`src/rtl/fix_const_div_pkg.sv`:
```
// Shared types and sizing helpers for the constant-divisor datapath.
package fix_const_div_pkg;

  typedef enum logic [1:0] {
    ST_IDLE = 2'd0,
    ST_RUN  = 2'd1,
    ST_DONE = 2'd2
  } state_e;

  localparam int DEF_W_D   = 10;
  localparam int DEF_W_Q   = 8;
  localparam int DEF_W_C   = 8;
  localparam int DEF_C     = 5;
  localparam int DEF_SHIFT = 0;

  // Width of a counter that must hold values 0..n.
  function automatic int cnt_width(input int n);
    return (n < 2) ? 1 : $clog2(n + 1);
  endfunction

endpackage

```
`src/rtl/fix_const_div_step.sv`:
```
// One restoring-division step: shift a numerator bit into the partial
// remainder and subtract the constant when it fits.
module fix_const_div_step #(
  parameter int W_C = 8
) (
  input  logic [W_C:0]   pr_in,
  input  logic           bit_in,
  input  logic [W_C-1:0] c,
  output logic [W_C:0]   pr_out,
  output logic           q_bit
);

  localparam int PW = W_C + 1;

  logic [W_C+1:0] shifted;

  always_comb begin
    shifted = {pr_in, bit_in};
    q_bit   = (shifted >= {2'b00, c});
    pr_out  = q_bit ? PW'(shifted - {2'b00, c}) : PW'(shifted);
  end

endmodule

```
`src/rtl/fix_real_const_div.sv`:
```
// Sequential divider by a compile-time constant: q = floor(d * 2^SHIFT / C),
// one quotient bit per clock, saturating quotient and exact remainder.
module fix_real_const_div
  import fix_const_div_pkg::*;
#(
  parameter int W_D   = DEF_W_D,
  parameter int W_Q   = DEF_W_Q,
  parameter int W_C   = DEF_W_C,
  parameter int C     = DEF_C,
  parameter int SHIFT = DEF_SHIFT
) (
  input  logic           clk,
  input  logic           rst_n,
  input  logic           in_valid,
  output logic           in_ready,
  input  logic [W_D-1:0] d,
  output logic           out_valid,
  input  logic           out_ready,
  output logic [W_Q-1:0] q,
  output logic [W_C-1:0] rem,
  output logic           sat,
  output logic [1:0]     dbg_state
);

  // Handshakes: a transfer happens on an edge where valid and ready are both
  // high; in_ready and out_valid decode only the registered state, so neither
  // depends combinationally on in_valid or out_ready.

  localparam int N  = W_D + SHIFT;
  localparam int CW = cnt_width(N);
  localparam logic [W_C-1:0] C_K  = W_C'(C);
  localparam logic [CW-1:0]  LAST = CW'(N - 1);

  if (C < 1 || C >= (1 << W_C)) begin : g_bad_c
    $error("fix_real_const_div: divisor C must satisfy 1 <= C < 2^W_C");
  end

  state_e         state_q, state_d;
  logic [N-1:0]   num_q, num_d;
  logic [N-1:0]   quo_q, quo_d;
  logic [W_C:0]   pr_q, pr_d;
  logic [CW-1:0]  cnt_q, cnt_d;
  logic [W_Q-1:0] q_q, q_d;
  logic [W_C-1:0] rem_q, rem_d;
  logic           sat_q, sat_d;

  logic [W_C:0]     pr_step;
  logic             q_bit;
  logic [N-1:0]     quo_step;
  logic [N+W_Q-1:0] quo_ext;
  logic             over;

  fix_const_div_step #(.W_C(W_C)) u_step (
    .pr_in  (pr_q),
    .bit_in (num_q[N-1]),
    .c      (C_K),
    .pr_out (pr_step),
    .q_bit  (q_bit)
  );

  // Zero-extend so the saturation test and the low slice work for any N vs W_Q.
  assign quo_step = (quo_q << 1) | N'(q_bit);
  assign quo_ext  = {{W_Q{1'b0}}, quo_step};
  assign over     = ((quo_ext >> W_Q) != '0);

  always_comb begin
    state_d = state_q;
    num_d   = num_q;
    quo_d   = quo_q;
    pr_d    = pr_q;
    cnt_d   = cnt_q;
    q_d     = q_q;
    rem_d   = rem_q;
    sat_d   = sat_q;
    case (state_q)
      ST_IDLE: begin
        if (in_valid) begin
          num_d   = N'(d) << SHIFT;
          quo_d   = '0;
          pr_d    = '0;
          cnt_d   = '0;
          state_d = ST_RUN;
        end
      end
      ST_RUN: begin
        num_d = num_q << 1;
        pr_d  = pr_step;
        quo_d = quo_step;
        cnt_d = cnt_q + CW'(1);
        if (cnt_q == LAST) begin
          state_d = ST_DONE;
          q_d     = over ? '1 : quo_ext[W_Q-1:0];
          rem_d   = pr_step[W_C-1:0];
          sat_d   = over;
        end
      end
      ST_DONE: begin
        if (out_ready) begin
          state_d = ST_IDLE;
        end
      end
      default: state_d = ST_IDLE;
    endcase
  end

  always_ff @(posedge clk) begin
    if (!rst_n) begin
      state_q <= ST_IDLE;
      num_q   <= '0;
      quo_q   <= '0;
      pr_q    <= '0;
      cnt_q   <= '0;
      q_q     <= '0;
      rem_q   <= '0;
      sat_q   <= 1'b0;
    end else begin
      state_q <= state_d;
      num_q   <= num_d;
      quo_q   <= quo_d;
      pr_q    <= pr_d;
      cnt_q   <= cnt_d;
      q_q     <= q_d;
      rem_q   <= rem_d;
      sat_q   <= sat_d;
    end
  end

  assign in_ready  = (state_q == ST_IDLE);
  assign out_valid = (state_q == ST_DONE);
  assign q         = q_q;
  assign rem       = rem_q;
  assign sat       = sat_q;
  assign dbg_state = state_q;

endmodule

```
`config.mk`:
```
export PLATFORM = ihp-sg13g2
export DESIGN_NAME = fix_real_const_div
export DESIGN_NICKNAME = d
export VERILOG_FILES = /design/src/rtl/fix_const_div_pkg.sv /design/src/rtl/fix_const_div_step.sv /design/src/rtl/fix_real_const_div.sv
export SDC_FILE = /design/constraint.sdc
export NUM_CORES = 1
export LEC_CHECK = 0
export ABC_AREA = 1
export BUFFER_PORTS_ARGS = -buffer_cell sg13g2_buf_2
export CAP_MARGIN = 15
export CORE_MARGIN = 24
export CORE_UTILIZATION = 45
export CTS_CLUSTER_DIAMETER = 80
export CTS_CLUSTER_SIZE = 8
export DETAILED_ROUTE_END_ITERATION = 16
export PLACE_DENSITY = 0.66
export SETUP_SLACK_MARGIN = 0.4
export SYNTH_ARGS = -nofsm -noshare
export SYNTH_HDL_FRONTEND = slang
export SYNTH_SLANG_ARGS = --single-unit
```
`constraint.sdc`:
```
create_clock -name clk -period 2.5 [get_ports clk]
set_input_delay 0.625 -clock clk [delete_from_list [all_inputs] [get_ports clk]]
set_output_delay 0.625 -clock clk [all_outputs]
set_load 0.005 [all_outputs]
```
### Yosys cells after proc, flatten, opt, wreduce, memory -nomap -nowiden

Index checks and enable logic that the tools add are counted.

* bits in registers: 51
* latch bits: 0
* bits in writable memories: 0
* ROM bits: 0
* input port bits: 14
* output and inout bits: 21
* logic and storage cells: 38
* memories: 0

* $add $sub $neg: 2
* $mul: 0
* divide/modulo/power cells: 0
* magnitude comparators: 1
* equal/unequal tests: 6
* shift operators: 0
* multiplexer cells: 14
* bitwise logic cells: 1
* reductions and logical operators: 6

Operators with widths (number)
* one-hot mux 9 bit (2 select lines): 2
* 2-to-1 mux 9 bit: 3
* one-hot mux 10 bit (2 select lines): 1
* nonzero test 18 bit: 1
* greater-or-equal comparator 10 x 3 -> 1 bit, second input constant: 1
* 2-to-1 mux 10 bit: 1
* OR 10 x 1 -> 10 bit: 1
* subtractor 9 x 3 -> 9 bit, second input constant: 1
* 2-to-1 mux 8 bit: 1
* one-hot mux 4 bit (2 select lines): 1
* 2-to-1 mux 2 bit: 3
* one-hot mux 2 bit (3 select lines): 1
* adder 4 x 1 -> 4 bit, second input constant: 1
* equality test 4 bit, second input constant: 1
* 2-to-1 mux 4 bit: 1
* inequality test 2 bit, second input constant: 2
* AND reduction 2 bit: 2
* AND reduction 3 bit: 1
* equality test 2 x 1 -> 1 bit, second input constant: 1
* equality test 2 bit, second input constant: 1
* logical NOT 2 bit: 1
* inequality test 2 x 1 -> 1 bit, second input constant: 1
* nonzero test 2 bit: 1

### Logic depth before layout (Yosys ltp)

Gate-level depths: netlist of the first run.

* depth after elaboration: 4
* mapped depth: 8
* mapped depth without buffers: 8

### Hierarchy

A second synthesis of the first run with hierarchy kept.

* cell total of the unflattened synthesis: 349
* area total of the unflattened synthesis: 5050.5 um^2

Modules (own cells, without submodules)
* fix_real_const_div: times used 1, cells an instance 270, area an instance 4286.7 um^2, seq. area each 2498.4 um^2
* fix_const_div_step: times used 1, cells an instance 79, area an instance 763.8 um^2, seq. area each 0.0 um^2

### Least setup slack after synthesis of the first run

No wires, ideal clock.

* path kind: input to register
* start: in in_valid
* end: reg state_q[0] (netlist: dbg_state[0])
* library setup time: 0.124 ns
* arrival time: 1.199 ns
* data required time: 2.376 ns
* setup slack: 1.177 ns
* stages on the path: 7
* path buffers: 3
* cell sequence: o21ai_1 > buf_1 > inv_1 > buf_2 > buf_1 > nand2_1 > a21oi_1

* cells in the longest elaborated chain, start to end: 2

Ends and longest elaborated chain
* start: declaration: RTL line fix_real_const_div.sv:14 `input logic in_valid,`
* inequality test 2 bit (no line)
* AND reduction 3 bit (no line)
* end signal: assignment: RTL line fix_real_const_div.sv:117 `state_q <= state_d;`
* end: declaration: RTL line fix_real_const_div.sv:38 `state_e state_q, state_d;`

Every way passes these cells.
A chain may end at the register's enable or synchronous reset.

### Worst setup path in the final report of the first run

* start: reg cnt_q[0]
* end: reg rem_q[6] (netlist: rem[6])

* cells in the longest elaborated chain, start to end: 2

Ends and longest elaborated chain
* start: declaration: RTL line fix_real_const_div.sv:42 `logic [CW-1:0] cnt_q, cnt_d;`
* start signal: assignment: RTL line fix_real_const_div.sv:121 `cnt_q <= cnt_d;`
* equality test 4 bit: RTL line fix_real_const_div.sv:90 `if (cnt_q == LAST) begin`
* AND reduction 2 bit (no line)
* end signal: assignment: RTL line fix_real_const_div.sv:123 `rem_q <= rem_d;`
* end: declaration: RTL line fix_real_const_div.sv:44 `logic [W_C-1:0] rem_q, rem_d;`

Every way passes these cells.

==> metrics.md, run 1 <==
| Metric | Value |
|---|---|
| Outcome | finished clean |
| Cts bufs inserted | 9 |
| Half-perimeter wire length of the detailed placement result | between 5000 and 6000 um |
| Sum of negative setup slack | 0 ns |
| Worst-case headroom to the max-slew limit | 86.72% |
| Share of the clock period used by the worst path | around three fifths |
| Final antenna-violating net count | 0 |
| Highest-count cells in the layout ignoring fill and taps | dfrbpq_1 (51), tiehi (51), a21oi_1 (47) |
| Synthesized netlist cell count | 271 |
| Share of power burned in the clock network | 15.0% |
| Share of total power in sequential cells | 60.6% |
| Count of yosys warnings during synthesis | 1 |
| Number of failing setup endpoints in the final timing report | 0 |
| Seq/Total Area, Yosys | 57.67% |
| PD cells | roughly 400 nW/um2 |
| Unique masters post-synth | 24 |
| Metal2 layer wirelength in the final routing | between 3000 and 4000 um |
| Number of iterations in the first detailed-routing pass | 4 |
| Pin count of the biggest net entering global routing | 9 |
| Final WL | 7218 um |
| H-tree lvl count | 3 |
| Type of origin of the critical path | flop |
| Number of antenna cells inserted | 0 |
| Maximum ir drop on the vdd rail | approximately 4700 uV |
| Die height | 146.1 um |
| GPL Wtd Cong | roughly 0.5 |
| Cell internal power dissipation | around 1.5 mW |
| Critical Path Sink Type | flop |
| Global-route wire length before repair | roughly 12000 um |
| Final global-route overflow total | 0 |
| Worst setup path category | reg -> reg |
| TritonCTS sink count | 51 |
| Die footprint | 21350 um2 |
| Metal3 routed WL | approximately 3200 um |
| Rows | 25 |
| CTS tree | done |
| Worst-path maximum fanout | 7 |
| Total via count after detailed routing | around 1900 |
| Average cell area after synthesis | 15.99 um2 |
| Total length of routed Metal4 wires | 153 um |
| Most common flop cell mapped by yosys | dfrbpq_1 |
| Number of top-level pins | 35 |
| Number of max-slew violations in the final report | 0 |
| Setup bufs post-CTS | 0 |
| Iter 0 DRT Violations | 115 |
| Clock buffer depth | 2 |
| Std-Cell Core Area | 9253 um2 |
| WL per Instance | 19.25 um |
| Root Buffer Master | buf_4 |
| Number of vias per cell after detailed routing | 5.117 |
| Clock slew at reported path FFs | approximately 0.05 ns |
| Post-cts sizing count | 0 |
| Global routing usage summed across all routing layers | between 4 and 5% |
| Number of global-route vias before repair | 1949 |
| Reported leakage power | 270.9 nW |
| Number of design rule violations left after detail routing | 0 |
| Total power of the final layout | between 2 and 2.5 mW |
| Period minus WS final | approximately 1.5 ns |
| Timing-limited maximum frequency | 682.1 MHz |
| Post-Route Utilization | 56.18% |
| MaxCap Viol Count | 0 |
| Number of hold violations in the final report | 0 |
| P_sw | 0.5481 mW |
| Later-pin clock latency in the skew report | ~0.23 ns |
| RSZ-0062 raised after global routing | false |
| Post-synthesis instance area | around 4300 um2 |
| Number of antenna violations at the first check in global routing | 0 |
| Number of hold buffers added after CTS | 0 |
| Initial core utilization | 46.82% |
| Post-Place Worst Slack | 0.8560 ns |
| Final setup slack of the worst path | 1.034 ns |
| Tap Cells | 0 |
| Area Overhead vs Synth | 19.97% |
| Max Clock Skew | 0.006464 ns |
| Arrival time worst endpoint | 1.57 ns |
| Final net count | between 300 and 400 |
| Number of max-fanout violations in the final report | 0 |
| Top routing layer in use | Metal4 |
| Required arrival time at the worst endpoint | 2.61 ns |
| Logic gate share of total power | 24.3% |
| Horizontal die dimension | 146.1 um |
| Number of register bits inferred by synthesis | just over 50 |
| Switching share of total power | 26.33% |
| Port Buffers | 34 |
| Transition time at the pin with the least slew margin | around 0.33 ns |
| Fraction of final layout cells sized beyond drive strength 1 | 13.07% |
| Tightest Hold Check Type | reg -> reg |
==> cells in the mapped netlist (2+ instances only) <==
library cell	count	area, um2
dfrbpq_1	51	2498
inv_1	25	136.1
a21oi_1	47	426.4
nor3_1	2	18.14
nor2_1	26	188.7
buf_2	4	36.29
nor2b_1	10	90.72
a22oi_1	9	97.64
nand3_1	8	72.58
nand2b_1	2	18.14
o21ai_1	30	272.2
buf_1	12	87.09
nor3_2	2	32.66
nand2_1	32	232.2
xnor2_1	2	29.03
==> worst max-delay path: stages, from the launching register on <==
cell and delay, ns:
dfrbpq_1 0.21, inv_1 0.05, nor4_1 0.22, nand2_2 0.22, inv_1 0.19, buf_1 0.16
buf_1 0.14, o21ai_1 0.09, nor2_1 0.06
==> registers in the layout, indices dropped and copies added, names as in the netlist <==
register,flops
num_q,10
q,8
sat,1
rem,8
dbg_state,2
quo_q,9
pr_q,9
cnt_q,4
==> logic make-up after synthesis <==
family	Yosys count	share of synthesized area, %
simple gates	88	16.63
xor+xnor	3	1.005
flops	51	57.67
compound gates	86	18.38
buf+inv	42	6.156
other cells	1	0.1675
==> routing by layer <==
layer	vias up	track usage [%]
Metal2	799	11.76
Metal5	-	0
Metal4	0	0.06391
Metal1	1099	-
Metal3	21	7.832
==> final timing paths <==
path / start / end / slack [ns] / cells after the start
max: cnt_q[0]$_SDFFE_PN0P_ / rem[6]$_SDFFE_PN0P_ / 1.03 / 8
min: cnt_q[3]$_SDFFE_PN0P_ / cnt_q[3]$_SDFFE_PN0P_ / 0.27 / 1
max reg2reg: cnt_q[0]$_SDFFE_PN0P_ / rem[6]$_SDFFE_PN0P_ / 1.03 / 8
min reg2reg: cnt_q[3]$_SDFFE_PN0P_ / cnt_q[3]$_SDFFE_PN0P_ / 0.27 / 1
==> power groups by stage <==
stage               Combinational, mW  Sequential (mW)  Clock, mW
floorplan                       0.400             1.26          0
global placement                0.507             1.28          0
detailed placement              0.511             1.28          0
CTS                             0.514             1.26      0.328
global route                    0.592             1.27      0.363
finish                          0.507             1.26      0.313
==> per-stage QoR <==
step | cells | cell area (um2) | hold slack [ns]
6_report | 375 | 5198 | 0.2738
3_3_place_gp | 361 | 5040 | 0.2625
2_1_floorplan | 321 | 4696 | 0.2461
4_1_cts | 375 | 5198 | 0.2784
3_5_place_dp | 361 | 5040 | 0.2659
5_1_grt | 375 | 5198 | 0.2995
==> final cells by class <==
type,count,area (um2)
Inverter,26,143.3
Multi-Input combinational cell,177,1560
Fill cell,531,4055
Clock buffer,9,130.6
Clock inverter,5,27.22
Timing Repair Buffer,56,468.1
Sequential cell,51,2498
Tie cell,51,370.1
(Power assumes the default switching activity.)
==> run 2, diff against run 1 <==
==> constraint.sdc (replaced) <==
create_clock -name clk -period 1.36 [get_ports clk]
set_input_delay 0.34 -clock clk [delete_from_list [all_inputs] [get_ports clk]]
set_output_delay 0.34 -clock clk [all_outputs]
set_load 0.005 [all_outputs]
==> run 2 against run 1 <==
- clock-buffer cell count grew 2
- sequential share of layout area shrank 5.9 points
- core utilization grew 8.4 points
- critical endpoint is now q[1]$_SDFFE_PN0P_
- sequential power grew 84%
- clock power grew 96%
- highest routed layer unchanged
- critical path type unchanged
- via count grew 12%
- worst setup slack lost 0.68 ns
- largest power group unchanged
- cell area grew 15%
- largest cell class unchanged
==> metrics.md, run 2 (synthesis gave the netlist of run 1 again) <==
| Metric | Value |
|---|---|
| Outcome | finished clean |
| Clock buffer depth | 2 |
| Number of iterations in the first detailed-routing pass | 4 |
| Reg2reg end | q[1]$_SDFFE_PN0P_ |
| Later-pin clock latency in the skew report | 0.23 ns |
| Area Overhead vs Synth | 37.90% |
| TritonCTS sink count | 51 |
| Die height | 146.1 um |
| GPL Wtd Cong | 0.4830 |
| Final antenna-violating net count | 0 |
| Metal2 Usage GRT | 14.21% |
| Number of hold violations in the final report | 0 |
| MaxCap Viol Count | 0 |
| Worst-case headroom to the max-slew limit | 92.89% |
| Number of top-level pins | 35 |
| RSZ-0062 raised after global routing | true |
| Reg-to-Reg Start | cnt_q[3]$_SDFFE_PN0P_ |
| Worst-path maximum fanout | 6 |
| Number of max-slew violations in the final report | 0 |
| Highest-count cells in the layout ignoring fill and taps | tiehi (51), buf_2 (41), dfrbpq_1 (39) |
| Sequential cell area | 2520 um2 |
| Final global-route overflow total | 0 |
| Number of antenna violations at the first check in global routing | 0 |
| Tightest Hold Check Type | reg -> reg |
| PD cells | 739.3 nW/um2 |
| Required arrival time at the worst endpoint | 1.47 ns |
| Type of origin of the critical path | flop |
| Post-Place Worst Slack | 0.1623 ns |
| Number of vias per cell after detailed routing | 5.211 |
| Maximum ir drop on the vdd rail | 11340 uV |
| Critical Path, Cell by Cell | inv_2 > nor4_2 > nand2_2 > inv_4 > buf_8 > o21ai_1 > a21oi_2 |
| Port Buffers | 34 |
| Fraction of final layout cells sized beyond drive strength 1 | 30.02% |
| Final setup slack of the worst path | 0.3505 ns |
| H-tree lvl count | 3 |
| Largest registers | num_q: 10 flops, pr_q: 9 flops, quo_q: 9 flops |
| Die footprint | ~21000 um2 |
| Half-perimeter wire length of the detailed placement result | 5787 um |
| Global routing usage summed across all routing layers | 5.312% |
| Number of flip-flops in the largest register | 10 |
| Number of antenna cells inserted | 0 |
| Root Buffer Master | buf_4 |
| Pin count of the biggest net entering global routing | 9 |
| Multi-input logic area | 1700 um2 |
| Reported leakage power | 241.3 nW |
| Total power of the final layout | 4.417 mW |
| Iter 0 DRT Violations | 145 |
| Number of failing setup endpoints in the final timing report | 0 |
| Std-Cell Core Area | 9253 um2 |
| Final WL | between 8000 and 9000 um |
| Arrival time worst endpoint | 1.12 ns |
| Rows | 25 |
| Sum of negative setup slack | 0 ns |
| Fillers | 472 |
| Cts bufs inserted | 9 |
| Horizontal die dimension | 146.1 um |
| Worst hold path depth | 1 |
| Clock slew at reported path FFs | 0.05 ns |
| Worst setup path category | reg -> reg |
| Hold Worst Slack | between 0.2 and 0.3 ns |
| Critical Path Sink Type | flop |
| Worst hold path endpoint | cnt_q[3]$_SDFFE_PN0P_ |
| Share of the clock period used by the worst path | between 70% and 80% |
| Global-route wire length before repair | 13030 um |
| Hold Path Origin | cnt_q[3]$_SDFFE_PN0P_ |
| Max Clock Skew | ~0.0063 ns |
| Worst reg2reg setup slack | around 0.35 ns |
| Number of design rule violations left after detail routing | 0 |
| Initial core utilization | 46.82% |
| Timing-limited maximum frequency | 990.6 MHz |
| WL per Instance | 20.30 um |
| Number of global-route vias before repair | 2153 |
| Critical path's slowest cell | dfrbpq_2 |
| CTS tree | done |
| Transition time at the pin with the least slew margin | 0.1782 ns |
| Tap Cells | 0 |
| Number of cells on the worst reg-to-reg path | 7 |
| Total via count after detailed routing | 2152 |
| Layer with the highest usage after global routing | Metal2 |
| Metal4 track demand over resource in global routing | 0% |
| Metal3 routing resource usage after global routing | a little under 8% |
| Delay of the slowest cell on the worst path | 0.20 ns |
| Period minus WS final | 1.010 ns |
| Final net count | approximately 420 |
| Number of max-fanout violations in the final report | 0 |
| Leading cell type in the layout, fill and taps excluded | tiehi |
| Most flop-heavy register | num_q |
| Post-Route Utilization | around 65% |
-- run 2: cell types whose count changed in the layout (fill, tap and decap cells not counted), sizes merged --
cell / before / now
buf: 65 / 103
-- run 2: per-layer routing --
metal / wire length (um) / part of all wire, % / vias up
Metal1: - / - / 1169
Metal2: 4983 / 59 / 952
Metal3: 3279 / 39 / 31
Metal4: 122 / 1.5 / 0
Metal5: 0 / 0 / -
-- run 2: power by group --
group,switching [mW],internal (mW)
registers,0.0685,2.25
clock network,0.341,0.272
logic,0.867,0.620
-- run 2: timing repair --
| action | in CTS | in global routing |
|---|---|---|
| setup buffers | 18 | 15 |
| hold buffers | 0 | 0 |
| gates resized for setup | 47 | 50 |
| endpoints found under the setup margin | 45 | 48 |
| pin swaps | 16 | 25 |
-- run 2: worst max path at each step --
stage,start,endpoint,cells past startpoint
floorplan,num_q[9]$_SDFFE_PN0P_,rem[0]$_SDFFE_PN0P_,7
global placement,dbg_state[0]$_SDFFE_PN0P_,num_q[9]$_SDFFE_PN0P_,8
detailed placement,dbg_state[0]$_SDFFE_PN0P_,quo_q[1]$_SDFFE_PN0P_,7
CTS,pr_q[0]$_SDFFE_PN0P_,rem[0]$_SDFFE_PN0P_,8
global route,cnt_q[3]$_SDFFE_PN0P_,q[1]$_SDFFE_PN0P_,7
finish,cnt_q[3]$_SDFFE_PN0P_,q[1]$_SDFFE_PN0P_,7
-- run 2: area by class of cell --
cell class,count,area share [%]
Multi-Input combinational cell,177,28.45
Timing Repair Buffer,92,17.19
Sequential cell,51,42.18
Inverter,26,3.097
Clock buffer,11,2.429
Tie cell,51,6.195
Clock inverter,5,0.4555
-- run 2: critical path: cells and delay by family (launching register included) --
family | cells | cell delay (ns)
compound gates | 2 | 0.17
flops | 1 | 0.20
buf+inv | 3 | 0.21
simple gates | 2 | 0.29
-- run 2: stage by stage --
stage	std cells	instance area [um2]
global route	413	5975
CTS	398	5572
finish	413	5975
detailed placement	364	5093
floorplan	321	4752
global placement	364	5093
==> run 3, diff against run 2 <==
==> constraint.sdc (replaced) <==
create_clock -name clk -period 1 [get_ports clk]
set_input_delay 0.25 -clock clk [delete_from_list [all_inputs] [get_ports clk]]
set_output_delay 0.25 -clock clk [all_outputs]
set_load 0.005 [all_outputs]
==> run 3 against run 2 <==
- the run now ends with negative setup slack unresolved
- worst hold slack lost 0.065 ns
- combinational power increased by 29%
- global-route usage rose by 0.088 points
- maximum frequency down 1.1%
- register-to-register slack worse by 0.37 ns
- clock power increased by 35%
- first-iteration DRC count down 13%
- core utilization increased by 7.0 points
- sequential power rose by 35%
- largest cell class unchanged
- highest routed layer unchanged
==> metrics.md, run 3 (synthesis gave the netlist of run 1 again) <==
| Metric | Value |
|---|---|
| Outcome | finished with violations |
| Violated checks | negative setup slack |
| Switching share of total power | 27.87% |
| Global-route wire length before repair | ~13000 um |
| Post-Layout Inst Area | 6626 um2 |
| Port Buffers | 34 |
| Critical Path Sink Type | flop |
| Share of total power in sequential cells | 53.3% |
| Worst reg2reg setup slack | -0.02 ns |
| Number of flip-flops in the largest register | 10 |
| PD cells | 888.6 nW/um2 |
| Max Clock Skew | 0.006390 ns |
| Horizontal die dimension | 146.1 um |
| Root Buffer Master | buf_4 |
| Number of vias per cell after detailed routing | around 5 |
| Number of hold violations in the final report | 0 |
| Clock slew at reported path FFs | about 0.050 ns |
| Worst setup path category | reg -> reg |
| CTS tree | done |
| Post-Place Worst Slack | -0.04005 ns |
| Tightest Hold Check Type | in -> reg |
| GPL Wtd Cong | ~0.50 |
| Worst-path maximum fanout | 5 |
| Timing-limited maximum frequency | 979.8 MHz |
| Number of max-slew violations in the final report | 0 |
| Share of power burned in the clock network | about 14% |
| Arrival time worst endpoint | 1.13 ns |
| Pin count of the biggest net entering global routing | 9 |
| Highest-count cells in the layout ignoring fill and taps | buf_1 (58), tiehi (51), dfrbpq_1 (41) |
| Iter 0 DRT Violations | 126 |
| Leading cell type in the layout, fill and taps excluded | buf_1 |
| Reg2reg end | q[6]$_SDFFE_PN0P_ |
| Reported leakage power | 219.8 nW |
| P_sw | 1.641 mW |
| Period minus WS final | 1.021 ns |
| TritonCTS sink count | about 50 |
| Std-Cell Core Area | 9253 um2 |
| Logic gate share of total power | 32.6% |
| Post-Route Utilization | between 70% and 80% |
| Global routing usage summed across all routing layers | under 10% |
| Worst-case headroom to the max-slew limit | 93.10% |
| MaxCap Viol Count | 0 |
| H-tree lvl count | 3 |
| Number of cells on the worst reg-to-reg path | 7 |
| Required arrival time at the worst endpoint | 1.11 ns |
| WL per Instance | 19.62 um |
| Clock buffer depth | 2 |
| Number of antenna violations at the first check in global routing | 0 |
| Number of global-route vias before repair | 2283 |
| Fraction of final layout cells sized beyond drive strength 1 | 34.16% |
| Rows | 25 |
| Placed standard-cell area | 5431 um2 |
| Largest registers | num_q: 10 flops, pr_q: 9 flops, quo_q: 9 flops |
| Number of failing setup endpoints in the final timing report | 8 |
| Later-pin clock latency in the skew report | 0.23 ns |
| Type of origin of the critical path | flop |
| Number of top-level pins | 35 |
| Destination of the critical timing path | q[6]$_SDFFE_PN0P_ |
| Die footprint | 21350 um2 |
| Maximum ir drop on the vdd rail | 16910 uV |
| Share of the clock period used by the worst path | 102.1% |
| Number of max-fanout violations in the final report | 0 |
| Reg-to-Reg Start | cnt_q[0]$_SDFFE_PN0P_ |
| Cell internal power dissipation | 4.247 mW |
| Most flop-heavy register | num_q |
| Cts bufs inserted | 9 |
| Total via count after detailed routing | 2227 |
| Total power of the final layout | about 5.9 mW |
| RSZ-0062 raised after global routing | true |
| Tap Cells | 0 |
| Number of design rule violations left after detail routing | 0 |
| Final global-route overflow total | 0 |
| Worst hold path depth | 3 |
| Final antenna-violating net count | 0 |
| Final WL | 8670 um |
| Number of antenna cells inserted | 0 |
| Number of iterations in the first detailed-routing pass | 4 |
| Initial core utilization | 46.82% |
| Half-perimeter wire length of the detailed placement result | about 6000 um |
| Transition time at the pin with the least slew margin | 0.1729 ns |
| Beginning of the critical path | cnt_q[0]$_SDFFE_PN0P_ |
| Area Overhead vs Synth | 52.93% |
| Final net count | 451 |
| Sum of negative setup slack | -0.09570 ns |
| Final setup slack of the worst path | -0.02061 ns |
| Die height | 146.1 um |
==> run 3: power by group through the flow <==
stage               sequential [mW]  combinational, mW  clock (mW)
floorplan                      3.17               1.11           0
CTS                            3.14               1.75       0.863
detailed placement             3.18               1.55           0
finish                         3.14               1.92       0.829
global route                   3.15               2.13       0.948
global placement               3.17               1.54           0
==> run 3: worst max-delay path, stage by stage, from the launching register on <==
cell and delay, ns:
dfrbpq_2 0.21, inv_4 0.03, nor4_2 0.15, nand2_2 0.08, buf_2 0.09, nor3_2 0.17, buf_8 0.13, a21oi_2 0.05
==> run 3: worst min-delay path by stage <==
stage | start | end | slack (ns)
final | out_ready | dbg_state[1]$_SDFFE_PN0P_ | 0.21
after global routing | rst_n | dbg_state[0]$_SDFFE_PN0P_ | 0.21
after CTS | out_ready | dbg_state[1]$_SDFFE_PN0P_ | 0.20
after detailed placement | cnt_q[3]$_SDFFE_PN0P_ | cnt_q[3]$_SDFFE_PN0P_ | 0.29
after global placement | cnt_q[3]$_SDFFE_PN0P_ | cnt_q[3]$_SDFFE_PN0P_ | 0.28
after floorplan | cnt_q[3]$_SDFFE_PN0P_ | cnt_q[3]$_SDFFE_PN0P_ | 0.26
==> run 3: per-stage QoR <==
stage               instances  hold WS, ns
floorplan                 321       0.2631
global placement          385       0.2760
detailed placement        385       0.2851
CTS                       426       0.2023
global route              442       0.2096
finish                    442       0.2146
==> run 3: cell type report <==
| cell class | count | area (um2) |
|---|---|---|
| clock inverter | 5 | 27.22 |
| inverter | 26 | 185.1 |
| fill | 425 | 2627 |
| multi-input combinational | 177 | 1818 |
| timing repair buffer | 121 | 1564 |
| sequential | 51 | 2517 |
| clock buffer | 11 | 145.2 |
| tie | 51 | 370.1 |
==> run 3: metal layers <==
metal	global-route usage [%]	vias to the layer above	part of all wire, %	wire length (um)
Metal5	0	-	0	0
Metal4	0	0	1.7	146
Metal3	8.045	25	38	3327
Metal2	14.27	976	60	5196
Metal1	-	1226	-	-
==> run 3: what timing repair did <==
action / 4_1_cts / 5_1_grt
hold buffers: 0 / 0
resized for setup: 43 / 60
cloned: 0 / 0
setup endpoints to repair: 72 / 72
pin swaps: 11 / 26
setup buffers: 25 / 16
